[config.mk]
export PLATFORM = asap7
export DESIGN_NAME = app_fifo_loopback
export DESIGN_NICKNAME = d
export VERILOG_FILES = /design/src/rtl/app_pkg.sv /design/src/rtl/app_sync_fifo.sv /design/src/rtl/app_fifo_loopback.sv
export SDC_FILE = /design/constraint.sdc
export NUM_CORES = 1
export LEC_CHECK = 0
export BUFFER_PORTS_ARGS = -buffer_cell BUFx2_ASAP7_75t_R
export CAP_MARGIN = 20
export CORE_MARGIN = 1.5
export CORE_UTILIZATION = 65
export CORNER = TC
export CTS_CLUSTER_SIZE = 12
export DETAILED_ROUTE_END_ITERATION = 12
export GPL_TIMING_DRIVEN = 0
export PLACE_DENSITY = 0.85
export SKIP_CTS_REPAIR_TIMING = 1
export SYNTH_ARGS = -nofsm -noshare
export SYNTH_HDL_FRONTEND = slang
export SYNTH_SLANG_ARGS = --single-unit
[constraint.sdc]
# times in ps, capacitances in fF
create_clock -name clk_i -period 590 [get_ports clk_i]
set_input_delay 118 -clock clk_i [delete_from_list [all_inputs] [get_ports clk_i]]
set_output_delay 118 -clock clk_i [all_outputs]
set_load 1 [all_outputs]
[src/rtl/app_pkg.sv]
// app_pkg: shared mode encodings, ASCII constants and the byte transform
// used by the FIFO loopback application.
package app_pkg;

    typedef enum logic [1:0] {
        MODE_ECHO  = 2'b00,
        MODE_UPPER = 2'b01,
        MODE_LOWER = 2'b10,
        MODE_COUNT = 2'b11
    } mode_e;

    localparam logic [7:0] ASCII_CR    = 8'h0D;
    localparam logic [7:0] ASCII_LF    = 8'h0A;
    localparam logic [7:0] CASE_OFFSET = 8'h20;
    localparam logic [7:0] LOWER_A     = 8'h61;
    localparam logic [7:0] LOWER_Z     = 8'h7A;
    localparam logic [7:0] UPPER_A     = 8'h41;
    localparam logic [7:0] UPPER_Z     = 8'h5A;

    // Case folding applied to a FIFO byte on its way to the output stage.
    function automatic logic [7:0] apply_transform(input mode_e mode, input logic [7:0] b);
        logic [7:0] r;
        r = b;
        case (mode)
            MODE_UPPER: if (b >= LOWER_A && b <= LOWER_Z) r = b - CASE_OFFSET;
            MODE_LOWER: if (b >= UPPER_A && b <= UPPER_Z) r = b + CASE_OFFSET;
            default:    r = b;
        endcase
        return r;
    endfunction

endpackage

[src/rtl/app_sync_fifo.sv]
// app_sync_fifo: DEPTH x 8 synchronous FIFO with show-ahead head byte,
// synchronous flush and full/empty/level status. Async active-low reset
// clears pointers and level; storage is left unreset.
module app_sync_fifo #(
    parameter int DEPTH = 16,
    parameter int CNT_W = $clog2(DEPTH) + 1
) (
    input  logic             clk,
    input  logic             rst_n,
    input  logic             push,
    input  logic [7:0]       wr_data,
    input  logic             pop,
    output logic [7:0]       rd_data,
    input  logic             flush,
    output logic             full,
    output logic             empty,
    output logic [CNT_W-1:0] level
);

    localparam int PTR_W = $clog2(DEPTH);

    logic [7:0]       mem [DEPTH];
    logic [PTR_W-1:0] wr_ptr_reg;
    logic [PTR_W-1:0] rd_ptr_reg;
    logic [CNT_W-1:0] level_reg;
    logic             do_push;
    logic             do_pop;

    assign full    = (level_reg == CNT_W'(DEPTH));
    assign empty   = (level_reg == '0);
    assign level   = level_reg;
    assign do_push = push && !full && !flush;
    assign do_pop  = pop && !empty && !flush;
    // Head byte is visible without a pop so the output stage can load and pop on one edge.
    assign rd_data = mem[rd_ptr_reg];

    // Storage write; a flushed cycle writes nothing.
    always_ff @(posedge clk) begin
        if (do_push) begin
            mem[wr_ptr_reg] <= wr_data;
        end
    end

    // Pointers wrap naturally because DEPTH is a power of two.
    always_ff @(posedge clk or negedge rst_n) begin
        if (!rst_n) begin
            wr_ptr_reg <= '0;
            rd_ptr_reg <= '0;
            level_reg  <= '0;
        end else if (flush) begin
            wr_ptr_reg <= '0;
            rd_ptr_reg <= '0;
            level_reg  <= '0;
        end else begin
            if (do_push) wr_ptr_reg <= wr_ptr_reg + PTR_W'(1);
            if (do_pop)  rd_ptr_reg <= rd_ptr_reg + PTR_W'(1);
            case ({do_push, do_pop})
                2'b10:   level_reg <= level_reg + CNT_W'(1);
                2'b01:   level_reg <= level_reg - CNT_W'(1);
                default: level_reg <= level_reg;
            endcase
        end
    end

endmodule

[src/rtl/app_fifo_loopback.sv]
// app_fifo_loopback: buffers host OUT bytes in a FIFO and returns them on
// the IN side through a registered output stage, optionally case-folded,
// or streams a free-running byte counter in COUNT mode.
// Build option: APP_CRLF_EN inserts an LF after every CR returned to the host.
module app_fifo_loopback
    import app_pkg::*;
#(
    parameter  int DEPTH = 16,
    localparam int CNT_W = $clog2(DEPTH) + 1
) (
    input  logic             clk_i,
    input  logic             rstn_i,
    input  logic [7:0]       out_data_i,
    input  logic             out_valid_i,
    output logic             out_ready_o,
    output logic [7:0]       in_data_o,
    output logic             in_valid_o,
    input  logic             in_ready_i,
    input  logic [1:0]       mode_i,
    output logic [CNT_W-1:0] level_o
);

    mode_e            mode_reg;
    logic             rdy_en_reg;
    logic             in_valid_reg, in_valid_next;
    logic [7:0]       in_data_reg, in_data_next;
    logic             src_gen_reg, src_gen_next;
    logic [7:0]       gen_reg, gen_next;

    logic             out_free;
    logic             in_xfer;
    logic             count_active;
    logic             count_req;
    logic             fifo_push;
    logic             fifo_pop;
    logic             fifo_flush;
    logic             fifo_full;
    logic             fifo_empty;
    logic [7:0]       fifo_head;
    logic             lf_now;

    assign count_active = (mode_reg == MODE_COUNT);
    assign count_req    = (mode_e'(mode_i) == MODE_COUNT);
    assign out_free     = !in_valid_reg || in_ready_i;
    assign in_xfer      = in_valid_reg && in_ready_i;

    // Ready is held low for the first cycle after reset release via rdy_en_reg.
    assign out_ready_o  = rdy_en_reg && (count_active || !fifo_full);
    assign fifo_push    = out_valid_i && out_ready_o && !count_active;
    // Cleared on the entry edge and kept clear while generating.
    assign fifo_flush   = count_active || (out_free && count_req);

    assign in_valid_o   = in_valid_reg;
    assign in_data_o    = in_data_reg;

    app_sync_fifo #(
        .DEPTH (DEPTH),
        .CNT_W (CNT_W)
    ) u_fifo (
        .clk     (clk_i),
        .rst_n   (rstn_i),
        .push    (fifo_push),
        .wr_data (out_data_i),
        .pop     (fifo_pop),
        .rd_data (fifo_head),
        .flush   (fifo_flush),
        .full    (fifo_full),
        .empty   (fifo_empty),
        .level   (level_o)
    );

`ifdef APP_CRLF_EN
    logic lf_pending_reg;
    logic cr_accept;
    logic lf_take;

    // A returned CR (never a generated byte) requests an LF on the same edge.
    assign cr_accept = in_xfer && !src_gen_reg && (in_data_reg == ASCII_CR);
    assign lf_now    = lf_pending_reg || cr_accept;
    assign lf_take   = out_free && !count_active && !count_req && lf_now;

    // Pending-LF flag survives only when the request could not be served yet.
    always_ff @(posedge clk_i or negedge rstn_i) begin
        if (!rstn_i) begin
            lf_pending_reg <= 1'b0;
        end else if (count_active || (out_free && count_req)) begin
            lf_pending_reg <= 1'b0;
        end else begin
            lf_pending_reg <= lf_now && !lf_take;
        end
    end
`else
    assign lf_now = 1'b0;
`endif

    // Output-stage load selection: generator, inserted LF, or transformed FIFO head.
    always_comb begin
        in_valid_next = in_valid_reg;
        in_data_next  = in_data_reg;
        src_gen_next  = src_gen_reg;
        fifo_pop      = 1'b0;
        gen_next      = gen_reg;
        if (in_xfer && src_gen_reg) begin
            gen_next = gen_reg + 8'd1;
        end
        if (out_free) begin
            in_valid_next = 1'b0;
            if (count_active && count_req) begin
                in_valid_next = 1'b1;
                in_data_next  = gen_next;
                src_gen_next  = 1'b1;
            end else if (!count_active && !count_req) begin
                // Mode transitions spend one idle cycle so no stale byte crosses over.
                if (lf_now) begin
                    in_valid_next = 1'b1;
                    in_data_next  = ASCII_LF;
                    src_gen_next  = 1'b0;
                end else if (!fifo_empty) begin
                    in_valid_next = 1'b1;
                    in_data_next  = apply_transform(mode_reg, fifo_head);
                    src_gen_next  = 1'b0;
                    fifo_pop      = 1'b1;
                end
            end
        end
    end

    // State registers; mode only changes while the output stage is free.
    always_ff @(posedge clk_i or negedge rstn_i) begin
        if (!rstn_i) begin
            mode_reg     <= MODE_ECHO;
            rdy_en_reg   <= 1'b0;
            in_valid_reg <= 1'b0;
            in_data_reg  <= 8'h00;
            src_gen_reg  <= 1'b0;
            gen_reg      <= 8'h00;
        end else begin
            rdy_en_reg   <= 1'b1;
            in_valid_reg <= in_valid_next;
            in_data_reg  <= in_data_next;
            src_gen_reg  <= src_gen_next;
            gen_reg      <= gen_next;
            if (out_free) begin
                mode_reg <= mode_e'(mode_i);
            end
        end
    end

endmodule

Yosys cells after proc, flatten, opt, wreduce, memory -nomap -nowiden --
Memory sizes are Yosys's and may differ from the RTL's. Index checks and enable logic that the tools add are counted.
Cells by class: multiplexer cells 23, $lt $le $gt $ge 4, divide/modulo/power cells 0, shifts and indexed selects 0, multipliers 0, bitwise operators 0, equality and inequality tests 8, reduce and logical (&&, ||, !) cells 29, $add $sub $neg 7
Operator list (count):
- 8-bit two-way mux | 6
- 8-bit by 7-bit greater-or-equal comparator with 1-bit output, second input constant | 2
- 8-bit by 7-bit less-or-equal comparator with 1-bit output, second input constant | 2
- 4-bit two-way mux | 4
- 8-bit one-hot mux with 2 select lines | 1
- 1-bit logical AND | 14
- 1-bit two-way mux | 10
- 5-bit one-hot mux with 2 select lines | 1
- 4-bit by 1-bit adder with 4-bit output, second input constant | 2
- 8-bit by 1-bit adder with 8-bit output, second input constant | 1
- 8-bit by 6-bit adder with 8-bit output, second input constant | 1
- 2-bit equality test, second input constant | 4
- 8-bit by 6-bit subtractor with 8-bit output, second input constant | 1
- 1-bit zero test | 6
- 2-bit nonzero test | 3
- 5-bit by 1-bit adder with 5-bit output, second input constant | 1
- 5-bit equality test, second input constant | 1
- 5-bit zero test | 1
- 5-bit two-way mux | 1
- 5-bit by 1-bit subtractor with 5-bit output, second input constant | 1
- 2-bit by 1-bit equality test with 1-bit output, second input constant | 2
- 1-bit logical OR | 3
- 3-bit AND reduction | 1
- 3-bit nonzero test | 1
- 2-bit by 1-bit inequality test with 1-bit output, second input constant | 1
Word-level totals: bits in registers 34, bits in read-only memories 0, output and inout port bits 15, RAM bits 128, bits in latches 0, input port bits 14, memories kept 1, logic and storage cells 81
Memories:
- u_fifo.mem | words 16, width 8, read ports 1, clocked after memory_dff 0, write ports 1, RTL line app_sync_fifo.sv:22 | logic [7:0] mem [DEPTH];

Longest topological paths before layout --
depth after elaboration 11, mapped depth 12, depth with buffers taken out 11

By module --
From an unflattened synthesis, not the netlist that was laid out.
Second synthesis, totals: cells, all modules 916, area, all modules 121.524 µm²
Modules (own cells, without submodules):
- app_sync_fifo | area each 105.428 µm², seq. area each 42.253 µm², times used 1, cells an instance 813
- app_fifo_loopback | area each 16.096 µm², seq. area each 7.961 µm², times used 1, cells an instance 103

Worst setup path before layout --
No wires, ideal clock.
path kind input port to flip-flop, start input mode_i[0], end register u_fifo.level_reg[3] (netlist: u_fifo.level[3]), library setup time 18.8 ps, required time 571.2 ps, path buffers 1, stages on the path 12, slack 147.6 ps, data arrival time 423.6 ps, path through NAND2x1 NOR2x1 OR5x1 BUFx6f NAND2x2 FAx1 FAx1 OR3x1 INVx1 AO21x1 XNOR2x2 AND2x2
Between the ends: cells in the longest elaborated chain, start to end 11, elaborated cells between the ends (all ways) 18, classes of those cells eq/ne: 3; mux: 5; reduce/logical: 10
Ends and longest elaborated chain:
- start, declared | RTL line app_fifo_loopback.sv:19 | input logic [1:0] mode_i,
- 2-bit equality test (*) | RTL line app_fifo_loopback.sv:43 | assign count_req = (mode_e'(mode_i) == MODE_COUNT);
- 1-bit zero test | RTL line app_fifo_loopback.sv:112 | end else if (!count_active && !count_req) begin
- 1-bit logical AND | RTL line app_fifo_loopback.sv:112
- 1-bit two-way mux | RTL line app_fifo_loopback.sv:112
- 1-bit two-way mux | RTL line app_fifo_loopback.sv:108 | if (count_active && count_req) begin
- 1-bit two-way mux | RTL line app_fifo_loopback.sv:106 | if (out_free) begin
- 1-bit logical AND (2 in series) | RTL line app_sync_fifo.sv:33 | assign do_pop = pop && !empty && !flush;
- 2-bit by 1-bit equality test with 1-bit output / 2-bit equality test (equally long branches) | RTL line app_sync_fifo.sv:57 | case ({do_push, do_pop})
- 5-bit one-hot mux with 2 select lines | RTL line app_sync_fifo.sv:57
- 5-bit two-way mux | RTL line app_sync_fifo.sv:50 | end else if (flush) begin
- end signal, assigned | RTL line app_sync_fifo.sv:58 | 2'b10: level_reg <= level_reg + CNT_W'(1);
- end signal, assigned | RTL line app_sync_fifo.sv:59 | 2'b01: level_reg <= level_reg - CNT_W'(1);
- end signal, assigned | RTL line app_sync_fifo.sv:60 | default: level_reg <= level_reg;
- end, declared | RTL line app_sync_fifo.sv:25 | logic [CNT_W-1:0] level_reg;
Mark *: on every way between the ends. The rest lies on a longest branch, timed or not. A chain may end at the register's enable or synchronous reset.

Worst setup path in the final report --
start register u_fifo.level_reg[0] (netlist: u_fifo.level[0]), end register u_fifo.level_reg[3] (netlist: u_fifo.level[3])
Between the ends: cells in the longest elaborated chain, start to end 11, elaborated cells between the ends (all ways) 23, classes of those cells add/sub: 2; eq/ne: 3; mux: 6; reduce/logical: 12
Ends and longest elaborated chain:
- parallel branches: the longest is 11 deep, another holds 5-bit zero test
Several ways; the timed one is not identified.

==> results_dict.tcl <==
set metrics [dict create \
    start_util_pct 66.3 \
    cts_root_buf "BUFx4" \
    ys_ff_latch 162 \
    ant_nets 0 \
    dp_hpwl_um 1740 \
    io_buffers 28 \
    final_nets 971 \
    rsz0062_at_grt "false" \
    maxCapViolations 0 \
    syn_inst 874 \
    place.gp.congestion 0.577 \
    outcome "complete, no violations" \
    p_int_mw 0.917 \
    arrival_ps 512 \
    n_fill_cell 904 \
    worst_slack_ps 147 \
    wl_per_cell_um 2.18 \
    routed_wl_um 2330 \
    seqPwrFrac_pct 36.9 \
    drive_above_1_share_pct 39.2 \
    leakagePower_nw 112 \
    clk_pin_slew_ps 18 \
    fin_skew_ps 6.35 \
    grt_overflow 0 \
    pwr-share-clk_pct 22.9 \
    numCtsBuffers 17 \
    die_area_sq_um 270 \
    power_switching_mw 0.451 \
    critical_path.endpoint_type "flop" \
    multiInputGateArea_sq_um 58.0 \
    die_h_um 16.4 \
    ir_worst_vdd_v 0.00296 \
    track_usage_pct 10.8 \
    grt_pass1_wl_um 3640 \
    syn_area_sq_um 117 \
    cts_htree_levels 4 \
    io-pin-count 29 \
    viasPerCell 7.45 \
    fin_crit_sh_pct 75.1 \
    maxSlewHeadroom_pct 54.1 \
    power_density_mw_per_mm2 10500 \
    hp-class "reg -> reg" \
    largest_reg_flops 128 \
    dr_wl_m4_um 239 \
    fin_cells 1066 \
    rows 49 \
    clock_latency_ps 86 \
    seqCellArea_sq_um 50.2 \
    grt_start_max_net_pins 35 \
    wl_m2_um 868 \
    swShare_pct 33.0 \
    setup_viol 0 \
    wl_m3_um 1160 \
    grt_pass1_vias 7127 \
    fp.coreArea_sq_um 177 \
    drtPass1Iterations 5 \
    worst_slew_pin_slew_ps 147 \
    critPathKind "reg -> reg" \
    required_ps 659 \
    fin_crit_ps 443 \
    ys_types 38 \
    cts_tree "done" \
    syn_area_per_cell_sq_um 0.134 \
    num_antenna_cells 0 \
    tns_ps 0 \
    crit_fanout 10 \
    die_w_um 16.4 \
    clock.fmax_mhz 2260 \
    post-route-drc-count 0 \
    worst_setup_path_start_kind "flop" \
    ys_warn_count 1 \
    clkSinkCount 162 \
    dr_total_vias 7937 \
    seq_area_frac_synth_pct 42.7 \
    slew_viol_final 0 \
    timing.hold.ws_ps 52.7 \
    comb_power_share_pct 40.2 \
    place_inst 1034 \
    async_reset_ff_share_pct 21.0 \
    finalHoldViolCount 0 \
    dpl_worst_slack_ps 101 \
    clock_tree.buffer_depth 2 \
    power_mw 1.37 \
    synth_flop_cell "DFFHQNx1" \
    syn_to_final_growth_pct 10.7 \
    drt_iter0_drc 151 \
]
[stage by stage]
step / area (sq um) / util (%)
final: 130 / 73.4
after global routing: 130 / 73.4
after detailed placement: 124 / 69.9
after CTS: 130 / 73.4
after global placement: 124 / 69.9
after floorplan: 119 / -
[cells by family after synthesis]
group           share of synthesized area, %
simple gates                            24.6
compound gates                          22.5
flops                                   42.7
buf+inv                                 7.88
xor+xnor                                1.91
fa+ha+maj                              0.348
other cells                           0.0372
[cell usage after synthesis (8+ instances only)]
cell type,n,area (sq um)
NAND2x1,183,16.0
INVx1,61,2.67
AO22x1,13,1.71
XNOR2x2,9,1.44
OR2x2,9,0.787
BUFx3,22,1.92
OA211x2,40,4.67
BUFx2,28,2.04
AND2x2,45,3.94
AND3x1,8,0.700
OR3x1,37,3.24
NOR2x1,14,1.22
DFFHQNx1,128,37.3
AO21x1,35,3.06
OA21x2,133,13.6
OR5x1,8,0.933
DFFASRHQNx1,34,12.9
[power groups by stage]
stage	logic [mW]	clock network [mW]	registers [mW]
5_1_grt	0.572	0.324	0.510
3_5_place_dp	0.545	0	0.515
6_report	0.550	0.313	0.505
3_3_place_gp	0.541	0	0.514
2_1_floorplan	0.469	0	0.508
4_1_cts	0.548	0.313	0.506
[routing by layer]
metal,global-route usage [%],vias up,share of wire [%]
M4,2.58,54,10
M3,22.2,515,50
M5,2.90,0,2.7
M7,0,-,0
M1,-,3048,-
M2,24.9,4320,37
M6,0,0,0
[worst max-delay path: stages, from the launching register on]
cell,delay [ps]
DFFASRHQNx1,79
AND4x1,33
AND2x2,23
OR5x1,66
BUFx6f,34
NAND2x2,16
FAx1,35
FAx1,39
OR3x1,23
INVx1,8
AO21x1,22
XNOR2x2,28
AND2x2,19
[path summary, 6_finish.rpt]
| kind | slack, ps | cells past startpoint | from | endpoint |
|---|---|---|---|---|
| setup / recovery | 147 | 12 | u_fifo.level[0]$_DFFE_PN0P_ | u_fifo.level[3]$_DFFE_PN0P_ |
| min in group asynchronous | 55 | 1 | rstn_i | in_data_o[3]$_DFFE_PN0P_ |
| hold reg to reg | 53 | 1 | u_fifo.mem[7][7]$_DFFE_PP_ | u_fifo.mem[7][7]$_DFFE_PP_ |
| setup reg to reg | 147 | 12 | u_fifo.level[0]$_DFFE_PN0P_ | u_fifo.level[3]$_DFFE_PN0P_ |
| hold / removal | 53 | 1 | u_fifo.mem[7][7]$_DFFE_PP_ | u_fifo.mem[7][7]$_DFFE_PP_ |
| max in group asynchronous | 494 | 1 | rstn_i | u_fifo.wr_ptr_reg[1]$_DFFE_PN0P_ |
[cell usage in the layout (no fill, tap or decap), types with 5 or more instances in the layout]
master / count
NOR3x1: 5
XNOR2x2: 9
BUFx4f: 6
AO21x1: 35
AND3x1: 8
OAI21x1: 6
TIEHIx1: 35
OR4x1: 5
OR2x2: 9
AO22x1: 13
DFFHQNx1: 128
OR5x1: 8
NOR2x1: 14
BUFx3: 22
OA211x2: 40
BUFx6f: 7
OR3x1: 37
BUFx10: 20
INVx1: 61
XOR2x2: 5
AND2x2: 45
NAND2x1: 183
AOI21x1: 5
BUFx2: 56
DFFASRHQNx1: 34
OA21x2: 133
[layout make-up]
type | count | share of cell area [%]
Multi-Input combinational cell | 582 | 44.6
Sequential cell | 162 | 38.6
Buffer | 66 | 4.98
Clock buffer | 23 | 3.69
Tap cell | 98 | 2.20
Inverter | 63 | 2.14
Timing Repair Buffer | 28 | 1.57
Tie cell | 35 | 1.18
Clock inverter | 9 | 1.05
No activity file was read; power rests on OpenSTA's default activity.
